$ cat src/rtl/arb_pkg.sv
// Shared definitions for the round-robin arbiter: requester count,
// FSM state type and the one-hot grant encoder.
package arb_pkg;

    localparam int ARB_N = 4;

    typedef enum logic {
        IDLE  = 1'b0,
        GRANT = 1'b1
    } arb_state_t;

    function automatic logic [ARB_N-1:0] onehot4(input logic [1:0] idx);
        logic [ARB_N-1:0] vec;
        vec      = '0;
        vec[idx] = 1'b1;
        return vec;
    endfunction

endpackage : arb_pkg

$ cat src/rtl/rr_pick.sv
// Circular priority picker: finds the first set request bit at or after
// ptr, wrapping from 3 back to 0. Purely combinational.
module rr_pick
    import arb_pkg::*;
(
    input  logic [ARB_N-1:0] req,
    input  logic [1:0]       ptr,
    output logic             any,
    output logic [1:0]       idx
);

    logic [1:0] cand;
    logic       found;

    // NOTE: every signal written here gets a default first, so no path
    // leaves a value unassigned and no latch is inferred.
    always_comb begin
        any   = |req;
        idx   = ptr;
        cand  = ptr;
        found = 1'b0;
        // 2-bit addition wraps modulo 4, which gives the circular scan.
        for (int k = 0; k < ARB_N; k++) begin
            cand = ptr + 2'(k);
            if (!found && req[cand]) begin
                idx   = cand;
                found = 1'b1;
            end
        end
    end

endmodule : rr_pick

$ cat src/rtl/rr_arbiter4.sv
// Four-requester round-robin arbiter with a registered zero/one-hot grant,
// a bounded hold time and a single-cycle timeout pulse on forced release.
module rr_arbiter4
    import arb_pkg::*;
#(
    parameter int N        = ARB_N,
    parameter int MAX_HOLD = 16
) (
    input  logic         clk,
    input  logic         rst,
    input  logic [N-1:0] req,
    input  logic         done,
    output logic [N-1:0] gnt,
    output logic         gnt_valid,
    output logic         timeout
);

    localparam int            HW         = $clog2(MAX_HOLD + 1);
    localparam logic [HW-1:0] HOLD_LIMIT = HW'(MAX_HOLD);

    arb_state_t    state_q, state_d;
    logic [1:0]    ptr_q, ptr_d;
    logic [1:0]    hidx_q, hidx_d;
    logic [HW-1:0] hcnt_q, hcnt_d;
    logic [N-1:0]  gnt_q, gnt_d;
    logic          gnt_valid_q, gnt_valid_d;
    logic          timeout_q, timeout_d;

    logic          pick_any;
    logic [1:0]    pick_idx;
    logic          rel_voluntary;
    logic          rel_limit;

    rr_pick u_pick (
        .req (req),
        .ptr (ptr_q),
        .any (pick_any),
        .idx (pick_idx)
    );

    // A holder that signals done or drops its request outranks the hold
    // limit, so the timeout pulse only marks a genuinely forced release.
    assign rel_voluntary = done | ~req[hidx_q];
    assign rel_limit     = (hcnt_q == HOLD_LIMIT);

    always_comb begin
        state_d     = state_q;
        ptr_d       = ptr_q;
        hidx_d      = hidx_q;
        hcnt_d      = hcnt_q;
        gnt_d       = gnt_q;
        gnt_valid_d = gnt_valid_q;
        timeout_d   = 1'b0;

        unique case (state_q)
            IDLE: begin
                if (pick_any) begin
                    state_d     = GRANT;
                    hidx_d      = pick_idx;
                    hcnt_d      = HW'(1);
                    gnt_d       = onehot4(pick_idx);
                    gnt_valid_d = 1'b1;
                end else begin
                    gnt_d       = '0;
                    gnt_valid_d = 1'b0;
                end
            end

            GRANT: begin
                if (rel_voluntary || rel_limit) begin
                    // Releasing always passes through one idle cycle, so the
                    // grant vector never switches directly between holders.
                    state_d     = IDLE;
                    ptr_d       = hidx_q + 2'd1;
                    hcnt_d      = '0;
                    gnt_d       = '0;
                    gnt_valid_d = 1'b0;
                    timeout_d   = rel_limit & ~rel_voluntary;
                end else begin
                    hcnt_d = hcnt_q + HW'(1);
                end
            end

            default: begin
                state_d     = IDLE;
                gnt_d       = '0;
                gnt_valid_d = 1'b0;
            end
        endcase
    end

    // NOTE: state registers use non-blocking assignments so every flop
    // samples the pre-edge value of every other flop.
    always_ff @(posedge clk or posedge rst) begin
        if (rst) begin
            state_q     <= IDLE;
            ptr_q       <= 2'd0;
            hidx_q      <= 2'd0;
            hcnt_q      <= '0;
            gnt_q       <= '0;
            gnt_valid_q <= 1'b0;
            timeout_q   <= 1'b0;
        end else begin
            state_q     <= state_d;
            ptr_q       <= ptr_d;
            hidx_q      <= hidx_d;
            hcnt_q      <= hcnt_d;
            gnt_q       <= gnt_d;
            gnt_valid_q <= gnt_valid_d;
            timeout_q   <= timeout_d;
        end
    end

    assign gnt       = gnt_q;
    assign gnt_valid = gnt_valid_q;
    assign timeout   = timeout_q;

endmodule : rr_arbiter4

$ cat config.mk
export PLATFORM = asap7
export DESIGN_NAME = rr_arbiter4
export DESIGN_NICKNAME = d
export VERILOG_FILES = /design/src/rtl/arb_pkg.sv /design/src/rtl/rr_pick.sv /design/src/rtl/rr_arbiter4.sv
export SDC_FILE = /design/constraint.sdc
export NUM_CORES = 1
export LEC_CHECK = 0
export CAP_MARGIN = 20
export CORE_AREA = 1 1 6.2 6.4
export CORNER = WC
export DETAILED_ROUTE_END_ITERATION = 16
export DIE_AREA = 0 0 7.2 7.4
export DONT_BUFFER_PORTS = 1
export PLACE_DENSITY = 0.83
export SYNTH_ARGS = -nofsm -noshare
export SYNTH_HDL_FRONTEND = slang
export SYNTH_SLANG_ARGS = --single-unit
export TNS_END_PERCENT = 10
$ cat constraint.sdc
# times in ps, capacitances in fF
create_clock -name clk -period 430 [get_ports clk]
set_input_delay 21.5 -clock clk [delete_from_list [all_inputs] [get_ports clk]]
set_output_delay 21.5 -clock clk [all_outputs]
set_load 5 [all_outputs]
==> flow_summary.yaml, run 1 <==
clock_tree:
  cts_tree: "built"
  cts_setup_buffers: 0
  cts_hold_buf: 4
  cts_buffer_depth: 2
  clkLatencyLatePin_ps: 64
  post_cts_resized: 0
  cts_buffers: 3
  numClockSinks: 16
  clk_pin_slew_ps: 43
  cts_root_buf: "BUFx2"
  htree_levels: 1
global_route:
  gr-usage-all-layers_pct: 6.09
  grt_pass1_wl_um: 404
  grt_pass1_vias: 918
  grt_max_degree: 17
  grt_overflow_total: 0
place:
  dpl_cell_area_sq_um: 16.1
  gp_congestion: 0.474
  hpwl_um: 194
  port_buffers: 0
worst_setup_path:
  crit_type: "reg2reg"
  end_kind: "flip-flop"
  cp-start-kind: "flip-flop"
  crit_arrival_ps: 450
  crit_path_cell_trace: "NAND2x1 > OA211x2 > OR4x2 > BUFx2 > OAI22x1"
  crit_required_ps: 463
  cp_max_fo: 9
  slowest_stage: "DFFASRHQNx1"
  path_buf_inv: 1
  critPathTopFamily: "flip-flops"
  max_stage_delay_ps: 124
timing:
  whs_ps: 0.551
  finalCritPeriodShare_pct: 97.1
  rsz0062_at_grt: "false"
  final_max_slew_viol_count: 0
  finalCriticalPeriod_ps: 418
  hold_viol: 0
  setup_viol: 0
  setup_tns_ps: 0
  worst_pin_slew_ps: 204
  skew_ps: 5.58
  relSlewSlack_pct: 36.4
  clock.fmax_mhz: 2400
route:
  drc_errors: 0
  first_pass_iters: 3
  wl_per_cell_um: 1.42
  vias: 996
  antenna_left: 0
  vias_per_cell: 5.86
  wirelength_um: 242
  drt_iter0_markers: 30
floorplanning:
  io_pins: 13
  die_y_um: 7.40
  floorplan.initialDensity_pct: 54.1
  rows: 19
  core_area_sq_um: 26.3
  dieWidth_um: 7.20
  die_area_sq_um: 53.3
synthesis:
  synth_flop_cell: "DFFASRHQNx1"
  post-synth-top-count-cell: "INVx1"
  ys_ff_latch: 16
  yosysWarningCount: 1
  syn_area_sq_um: 14.2
  ys_types: 29
  synth_top_cells_by_area: "DFFASRHQNx1 (43%), INVx1 (6.4%), OA21x2 (6.4%)"
  synth_top_cell_by_area: "DFFASRHQNx1"
  yosys.area.top_type_share_pct: 42.6
  syn_area_per_cell_sq_um: 0.138
  ys_seq_area_share_pct: 42.6
  synth_cells: 103
  synth-async-reset-ratio_pct: 100
  synthTopCellsByCount: "INVx1 (21), DFFASRHQNx1 (16), NAND2x1 (10), OA21x2 (9), OAI21x1 (6)"
power_and_ir_drop:
  power.density_mw_per_mm2: 9920
  vdd_ir_drop_max_mv: 5.08
  power.total_mw: 0.168
  power.static_leakage_nw: 145
cells_and_area:
  multi_input_area_sq_um: 6.74
  syn_to_final_growth_pct: 18.9
  final_core_util_pct: 64.4
  fin_nets: 140
  seq_area_sq_um: 6.07
  final_area_sq_um: 16.9
  fillers: 134
  layout-drive-gt1-share_pct: 30.3
  diodes: 0
worst_hold_path:
  hp-class: "in2async"
run:
  maxCapViolations: 0
run_status:
  status: "completed"
-- state kept, by name (all words and copies together) (netlist names) --
register / cells
gnt: 4
gnt_valid: 1
hcnt_q: 5
hidx_q: 2
ptr_q: 2
state_q: 1
timeout: 1
-- power breakdown --
group / switching [mW] / leakage, nW / internal (mW) / total (mW)
clock: 0.0104 / 6.13 / 0.0117 / 0.0221
sequential: 0.0109 / 35.2 / 0.0466 / 0.0575
combinational: 0.0490 / 103 / 0.0394 / 0.0884
total: 0.0702 / 145 / 0.0976 / 0.168
-- stage by stage --
step	setup slack, ps	cells
after floorplan	16.7	118
after global placement	28.6	160
after detailed placement	19.6	160
after CTS	15.7	168
after global routing	5.72	170
final	12.5	170
-- routing by layer --
metal / up-vias / wire length, um / global-route usage, %
M3: 54 / 119 / 12.3
M5: 0 / 8 / 1.68
M6: 0 / 0 / 0
M4: 10 / 25 / 2.31
M2: 544 / 88 / 13.5
M7: - / 0 / 0
M1: 388 / - / -
-- kinds of logic after synthesis --
group	after synthesis	synth area share, %
XOR/XNOR	1	1.13
AO/OA/AOI/OAI	34	28.9
other	1	0.307
AND/OR/NAND/NOR	26	17.3
buffers and inverters	25	9.83
flip-flops	16	42.6
-- area by class of cell --
class,instances,share of cell area [%]
tap,38,6.54
multi-input combinational,61,39.8
tie,16,4.13
timing repair buffer,14,6.02
sequential,16,35.8
clock buffer,4,2.32
inverter,21,5.42
-- cells in the final DEF (no fill, tap or decap) --
master       netlist  final
AO22x1             3      3
OR3x1              3      3
OR2x4              1      1
AOI21x1            1      1
AO222x2            1      1
AND4x1             1      1
OR2x2              4      4
AO21x1             4      4
AO32x1             1      1
DFFASRHQNx1       16     16
OAI21x1            6      6
INVx1             21     21
AO221x1            1      1
AO211x2            1      1
OR4x1              1      1
BUFx2              1     17
AND4x2             1      1
TIEHIx1            1     16
OA21x2             9      9
NOR2x1             2      2
OAI22x1            5      5
AND2x2             1      1
BUFx8              0      1
XOR2x2             1      1
OA211x2            2      2
OR4x2              1      1
NAND2x1           10     10
NOR3x1             1      1
-- final timing paths --
path / from / end / slack, ps / depth (start not counted)
worst max-delay path: hidx_q[1]$_DFFE_PP0P_ / gnt[0]$_DFFE_PP0P_ / 12 / 5
max in group asynchronous: rst / hcnt_q[4]$_DFFE_PP0P_ / 383 / 2
worst max register to register: hidx_q[1]$_DFFE_PP0P_ / gnt[0]$_DFFE_PP0P_ / 12 / 5
worst min register to register: gnt[3]$_DFFE_PP0P_ / gnt[3]$_DFFE_PP0P_ / 82 / 1
min in group clk: done / hcnt_q[0]$_DFFE_PP0P_ / 8 / 3
worst min-delay path: rst / gnt[3]$_DFFE_PP0P_ / 0.6 / 2
(Power assumes the default switching activity.)
==> inputs of run 2 (changes only) <==
Settings changed: PLACE_DENSITY 0.83 to not set, PLACE_DENSITY_LB_ADDON set to 0.1.
==> run 2 against run 1 <==
Net effect:
- sequential cell count stayed put
- non-clock buffer count is 3 lower
- hold slack better by 0.24 ps
- power is 0.35% lower
- first-iteration DRC count is 73% lower
- clock power hardly changed
- maximum frequency is 0.66% higher
- register-to-register slack better by 3 ps
==> flow_summary.yaml, run 2 (synthesized netlist as in run 1, its figures left out) <==
worst_setup_path:
  slowest_stage: "DFFASRHQNx1"
  crit_arrival_ps: 446
  max_stage_delay_ps: 124
  cp-start-kind: "flip-flop"
  crit_path_cell_trace: "NAND2x1 > OA211x2 > OR4x2 > BUFx2 > OAI22x1"
  cp_max_fo: 8
  path_buf_inv: 1
  critPathTopFamily: "flip-flops"
  crit_required_ps: 461
  crit_type: "reg2reg"
  end_kind: "flip-flop"
route:
  wl_per_cell_um: 1.51
  antenna_left: 0
  vias: 1016
  drt_iter0_markers: 8
  vias_per_cell: 6.08
  first_pass_iters: 2
  drc_errors: 0
  wirelength_um: 253
clock_tree:
  cts_buffers: 3
  cts_buffer_depth: 2
  cts_tree: "built"
  htree_levels: 1
  clkLatencyLatePin_ps: 65
  clk_pin_slew_ps: 44
  numClockSinks: 16
  cts_setup_buffers: 0
  cts_root_buf: "BUFx2"
power_and_ir_drop:
  switching_share_pct: 41.7
  power.total_mw: 0.167
  vdd_ir_drop_max_mv: 4.68
  power.static_leakage_nw: 141
  power_frac_clock_pct: 13.3
  p_comb_share_pct: 52.7
  power.density_mw_per_mm2: 10000
  seq_power_share_pct: 33.9
  internal_power_mw: 0.0974
  netSwitchingPower_mw: 0.0699
timing:
  rsz0062_at_grt: "false"
  finalCriticalPeriod_ps: 415
  setup_ws_ps: 15.2
  setup_tns_ps: 0
  clock.fmax_mhz: 2410
  setup_viol: 0
  skew_ps: 5.96
  finalCritPeriodShare_pct: 96.5
  hold_viol: 0
  relSlewSlack_pct: 35.5
  final_max_slew_viol_count: 0
  worst_pin_slew_ps: 206
run_status:
  status: "completed"
cells_and_area:
  regMostFlops: "hcnt_q"
  syn_to_final_growth_pct: 17.4
  fillers: 150
  largest_register_ffs: 5
  diodes: 0
  final_common_cell: "INVx1"
  seq_area_sq_um: 6.07
  final_cell_mix: "INVx1 (21), DFFASRHQNx1 (16), TIEHIx1 (16)"
  fin_nets: 137
  final_area_sq_um: 16.7
  multi_input_area_sq_um: 6.74
  layout-drive-gt1-share_pct: 28.7
place:
  hpwl_um: 201
  port_buffers: 0
  post-place-ws_ps: 23.6
  gp_congestion: 0.459
  dpl_cell_area_sq_um: 16.0
floorplanning:
  floorplan.initialDensity_pct: 54.1
  rows: 19
  dieWidth_um: 7.20
  die_area_sq_um: 53.3
  die_y_um: 7.40
  core_area_sq_um: 26.3
  io_pins: 13
global_route:
  gr-usage-all-layers_pct: 6.34
  grt_pass1_wl_um: 417
  grt_pass1_vias: 926
  grt_max_degree: 17
  grt_overflow_total: 0
worst_hold_path:
  hp-class: "in2async"
run:
  maxCapViolations: 0
[run 2: layout make-up]
| type | count | share of cell area [%] |
|---|---|---|
| clock buffers | 4 | 2.35 |
| multi-input cells | 61 | 40.3 |
| repair buffers | 11 | 4.80 |
| well taps | 38 | 6.63 |
| tie cells | 16 | 4.18 |
| inverters | 21 | 5.49 |
| flip-flops and latches | 16 | 36.3 |
[run 2: final timing paths]
path                            depth (start not counted)                  start                    end  slack, ps
max in group asynchronous                               2                    rst      timeout$_DFF_PP0_        382
worst min register to register                          1     gnt[2]$_DFFE_PP0P_     gnt[2]$_DFFE_PP0P_         82
worst min-delay path                                    2                    rst  hcnt_q[1]$_DFFE_PP0P_        0.8
worst max-delay path                                    5  hidx_q[1]$_DFFE_PP0P_  hcnt_q[2]$_DFFE_PP0P_         15
min in group clk                                        3                 req[1]  hidx_q[0]$_DFFE_PP0P_          1
worst max register to register                          5  hidx_q[1]$_DFFE_PP0P_  hcnt_q[2]$_DFFE_PP0P_         15
[run 2: per-stage QoR]
step	hold WS, ps	cells	utilization (%)
after floorplan	44.2	118	-
after global placement	54.8	159	60.9
after detailed placement	56.0	159	60.9
after CTS	0.542	167	63.5
after global routing	0.241	167	63.5
final	0.790	167	63.5
[run 2: routing by layer]
| layer | share of wire [%] | GRT usage, % | routed length (um) |
|---|---|---|---|
| M2 | 36 | 14.0 | 90 |
| M3 | 52 | 13.2 | 131 |
| M4 | 9.5 | 2.08 | 24 |
| M5 | 2.8 | 1.76 | 7 |
| M6 | 0 | 0 | 0 |
| M7 | 0 | 0 | 0 |
[run 2: worst reg2reg max path, stage by stage (launching register included)]
cell and delay [ps]:
DFFASRHQNx1 124, NAND2x1 23, OA211x2 60, OR4x2 90
BUFx2 60, OAI22x1 24
[run 2: power by group through the flow]
stage | clock network, mW | registers [mW] | logic [mW]
2_1_floorplan | 0 | 0.0580 | 0.0810
3_5_place_dp | 0 | 0.0580 | 0.0879
4_1_cts | 0.0229 | 0.0570 | 0.0888
6_report | 0.0223 | 0.0568 | 0.0883
3_3_place_gp | 0 | 0.0576 | 0.0868
5_1_grt | 0.0240 | 0.0576 | 0.0929
[run 2: repair_timing]
action,CTS,global route
hold buffers,4,0
resized for setup,0,0
endpoints found under the hold margin,25,0
==> inputs of run 3 (changes only) <==
Settings changed: BUFFER_PORTS_ARGS set to -buffer_cell BUFx4_ASAP7_75t_R, CORE_AREA 1 1 6.2 6.4 to 1 1 6.4 6.6, DIE_AREA 0 0 7.2 7.4 to 0 0 7.4 7.6, DONT_BUFFER_PORTS 1 to not set.
==> run 3 against run 2 <==
Net effect:
- hold slack improved by 8.7 ps
- critical path type unchanged
- highest routed layer unchanged
- largest cell class unchanged
- die area increased by 5.6%
- power increased by 6.0%
==> flow_summary.yaml, run 3 (synthesized netlist as in run 1, its figures left out) <==
run_status:
  status: "completed"
floorplanning:
  io_pins: 13
  die_area_sq_um: 56.2
  die_y_um: 7.60
  dieWidth_um: 7.40
  core_area_sq_um: 28.9
  floorplan.initialDensity_pct: 49.3
  rows: 20
place:
  dpl_cell_area_sq_um: 17.5
  port_buffers: 12
  hpwl_um: 202
  gp_congestion: 0.468
cells_and_area:
  final_cell_mix: "INVx1 (21), DFFASRHQNx1 (16), TIEHIx1 (16)"
  final_core_util_pct: 61.9
  regMostFlops: "hcnt_q"
  final_common_cell: "INVx1"
  final_area_sq_um: 17.9
  layout-drive-gt1-share_pct: 33.8
  syn_to_final_growth_pct: 25.4
  largest_register_ffs: 5
  fin_nets: 147
  fillers: 169
  diodes: 0
route:
  first_pass_iters: 2
  vias_per_cell: 5.72
  vias: 1023
  antenna_left: 0
  wl_per_cell_um: 1.41
  drt_iter0_markers: 11
  drc_errors: 0
  wirelength_um: 252
worst_setup_path:
  crit_required_ps: 463
  rr_worst_depth: 5
  crit_type: "reg2reg"
  cp-start-kind: "flip-flop"
  crit_arrival_ps: 447
  crit_path_cell_trace: "NAND2x1 > OA211x2 > OR4x2 > BUFx2 > OAI22x1"
  end_kind: "flip-flop"
  cp-startpoint: "hidx_q[1]$_DFFE_PP0P_"
  reg2reg_from: "hidx_q[1]$_DFFE_PP0P_"
  max_stage_delay_ps: 124
  cp_max_fo: 7
  slowest_stage: "DFFASRHQNx1"
clock_tree:
  cts_root_buf: "BUFx2"
  cts_buffer_depth: 2
  clk_pin_slew_ps: 45
  cts_buffers: 3
  numClockSinks: 16
  htree_levels: 1
  clkLatencyLatePin_ps: 65
  cts_setup_buffers: 0
  cts_tree: "built"
  post_cts_resized: 0
  cts_hold_buf: 0
timing:
  rsz0062_at_grt: "false"
  skew_ps: 6.42
  setup_viol: 0
  relSlewSlack_pct: 32.0
  setup_tns_ps: 0
  whs_ps: 9.52
  finalCriticalPeriod_ps: 414
  clock.fmax_mhz: 2420
  worst_pin_slew_ps: 218
  hold_viol: 0
  final_max_slew_viol_count: 0
  finalCritPeriodShare_pct: 96.2
worst_hold_path:
  hp-class: "in2reg"
  hold_depth: 3
  hold_start: "done"
power_and_ir_drop:
  power.density_mw_per_mm2: 9930
  vdd_ir_drop_max_mv: 5.53
  power.static_leakage_nw: 168
global_route:
  gr-usage-all-layers_pct: 6.18
  grt_overflow_total: 0
  grt_max_degree: 17
  grt_pass1_vias: 1014
  grt_pass1_wl_um: 441
run:
  maxCapViolations: 0
run 3: cell types whose count changed in the layout (fill, tap and decap cells not counted):
| cell | delta |
|---|---|
| BUFx4 | +12 |
| BUFx2 | -2 |
run 3: report_power, final:
| part | internal, mW | switching (mW) |
|---|---|---|
| clock network | 0.0117 | 0.0108 |
| logic | 0.0470 | 0.0515 |
| registers | 0.0466 | 0.00967 |
run 3: worst paths after layout:
path / to / slack, ps
min in group asynchronous: hcnt_q[3]$_DFFE_PP0P_ / 16
max: gnt[2]$_DFFE_PP0P_ / 16
max reg2reg: gnt[2]$_DFFE_PP0P_ / 16
max in group asynchronous: gnt[2]$_DFFE_PP0P_ / 366
min: hcnt_q[0]$_DFFE_PP0P_ / 10
min reg2reg: hcnt_q[4]$_DFFE_PP0P_ / 83
run 3: cell type report:
type,count,area [sq um],area share [%]
tie,16,0.700,3.92
sequential,16,6.07,34.0
multi-input combinational,61,6.74,37.7
clock buffer,4,0.394,2.20
inverter,21,0.919,5.14
tap,40,1.17,6.53
timing repair buffer,21,1.88,10.5
run 3: layer usage:
metal	vias up	global-route usage [%]	wire (um)
M1	402	-	-
M2	573	13.4	98
M3	38	13.1	132
M4	10	1.56	14
M5	0	2.09	7
M6	0	0	0
M7	-	0	0
run 3: per-stage QoR:
stage / instances / power [mW] / worst slack, ps
6_report: 179 / 0.177 / 16.5
2_1_floorplan: 118 / 0.139 / 16.7
5_1_grt: 179 / 0.185 / 6.62
3_5_place_dp: 175 / 0.156 / 25.3
3_3_place_gp: 175 / 0.155 / 29.9
4_1_cts: 179 / 0.179 / 18.5
run 3: worst max-delay path, delay by kind of cell (launching register included):
family | cells | cell delay, ps
flops | 1 | 124
buf+inv | 1 | 60
compound gates | 2 | 85
simple gates | 2 | 110
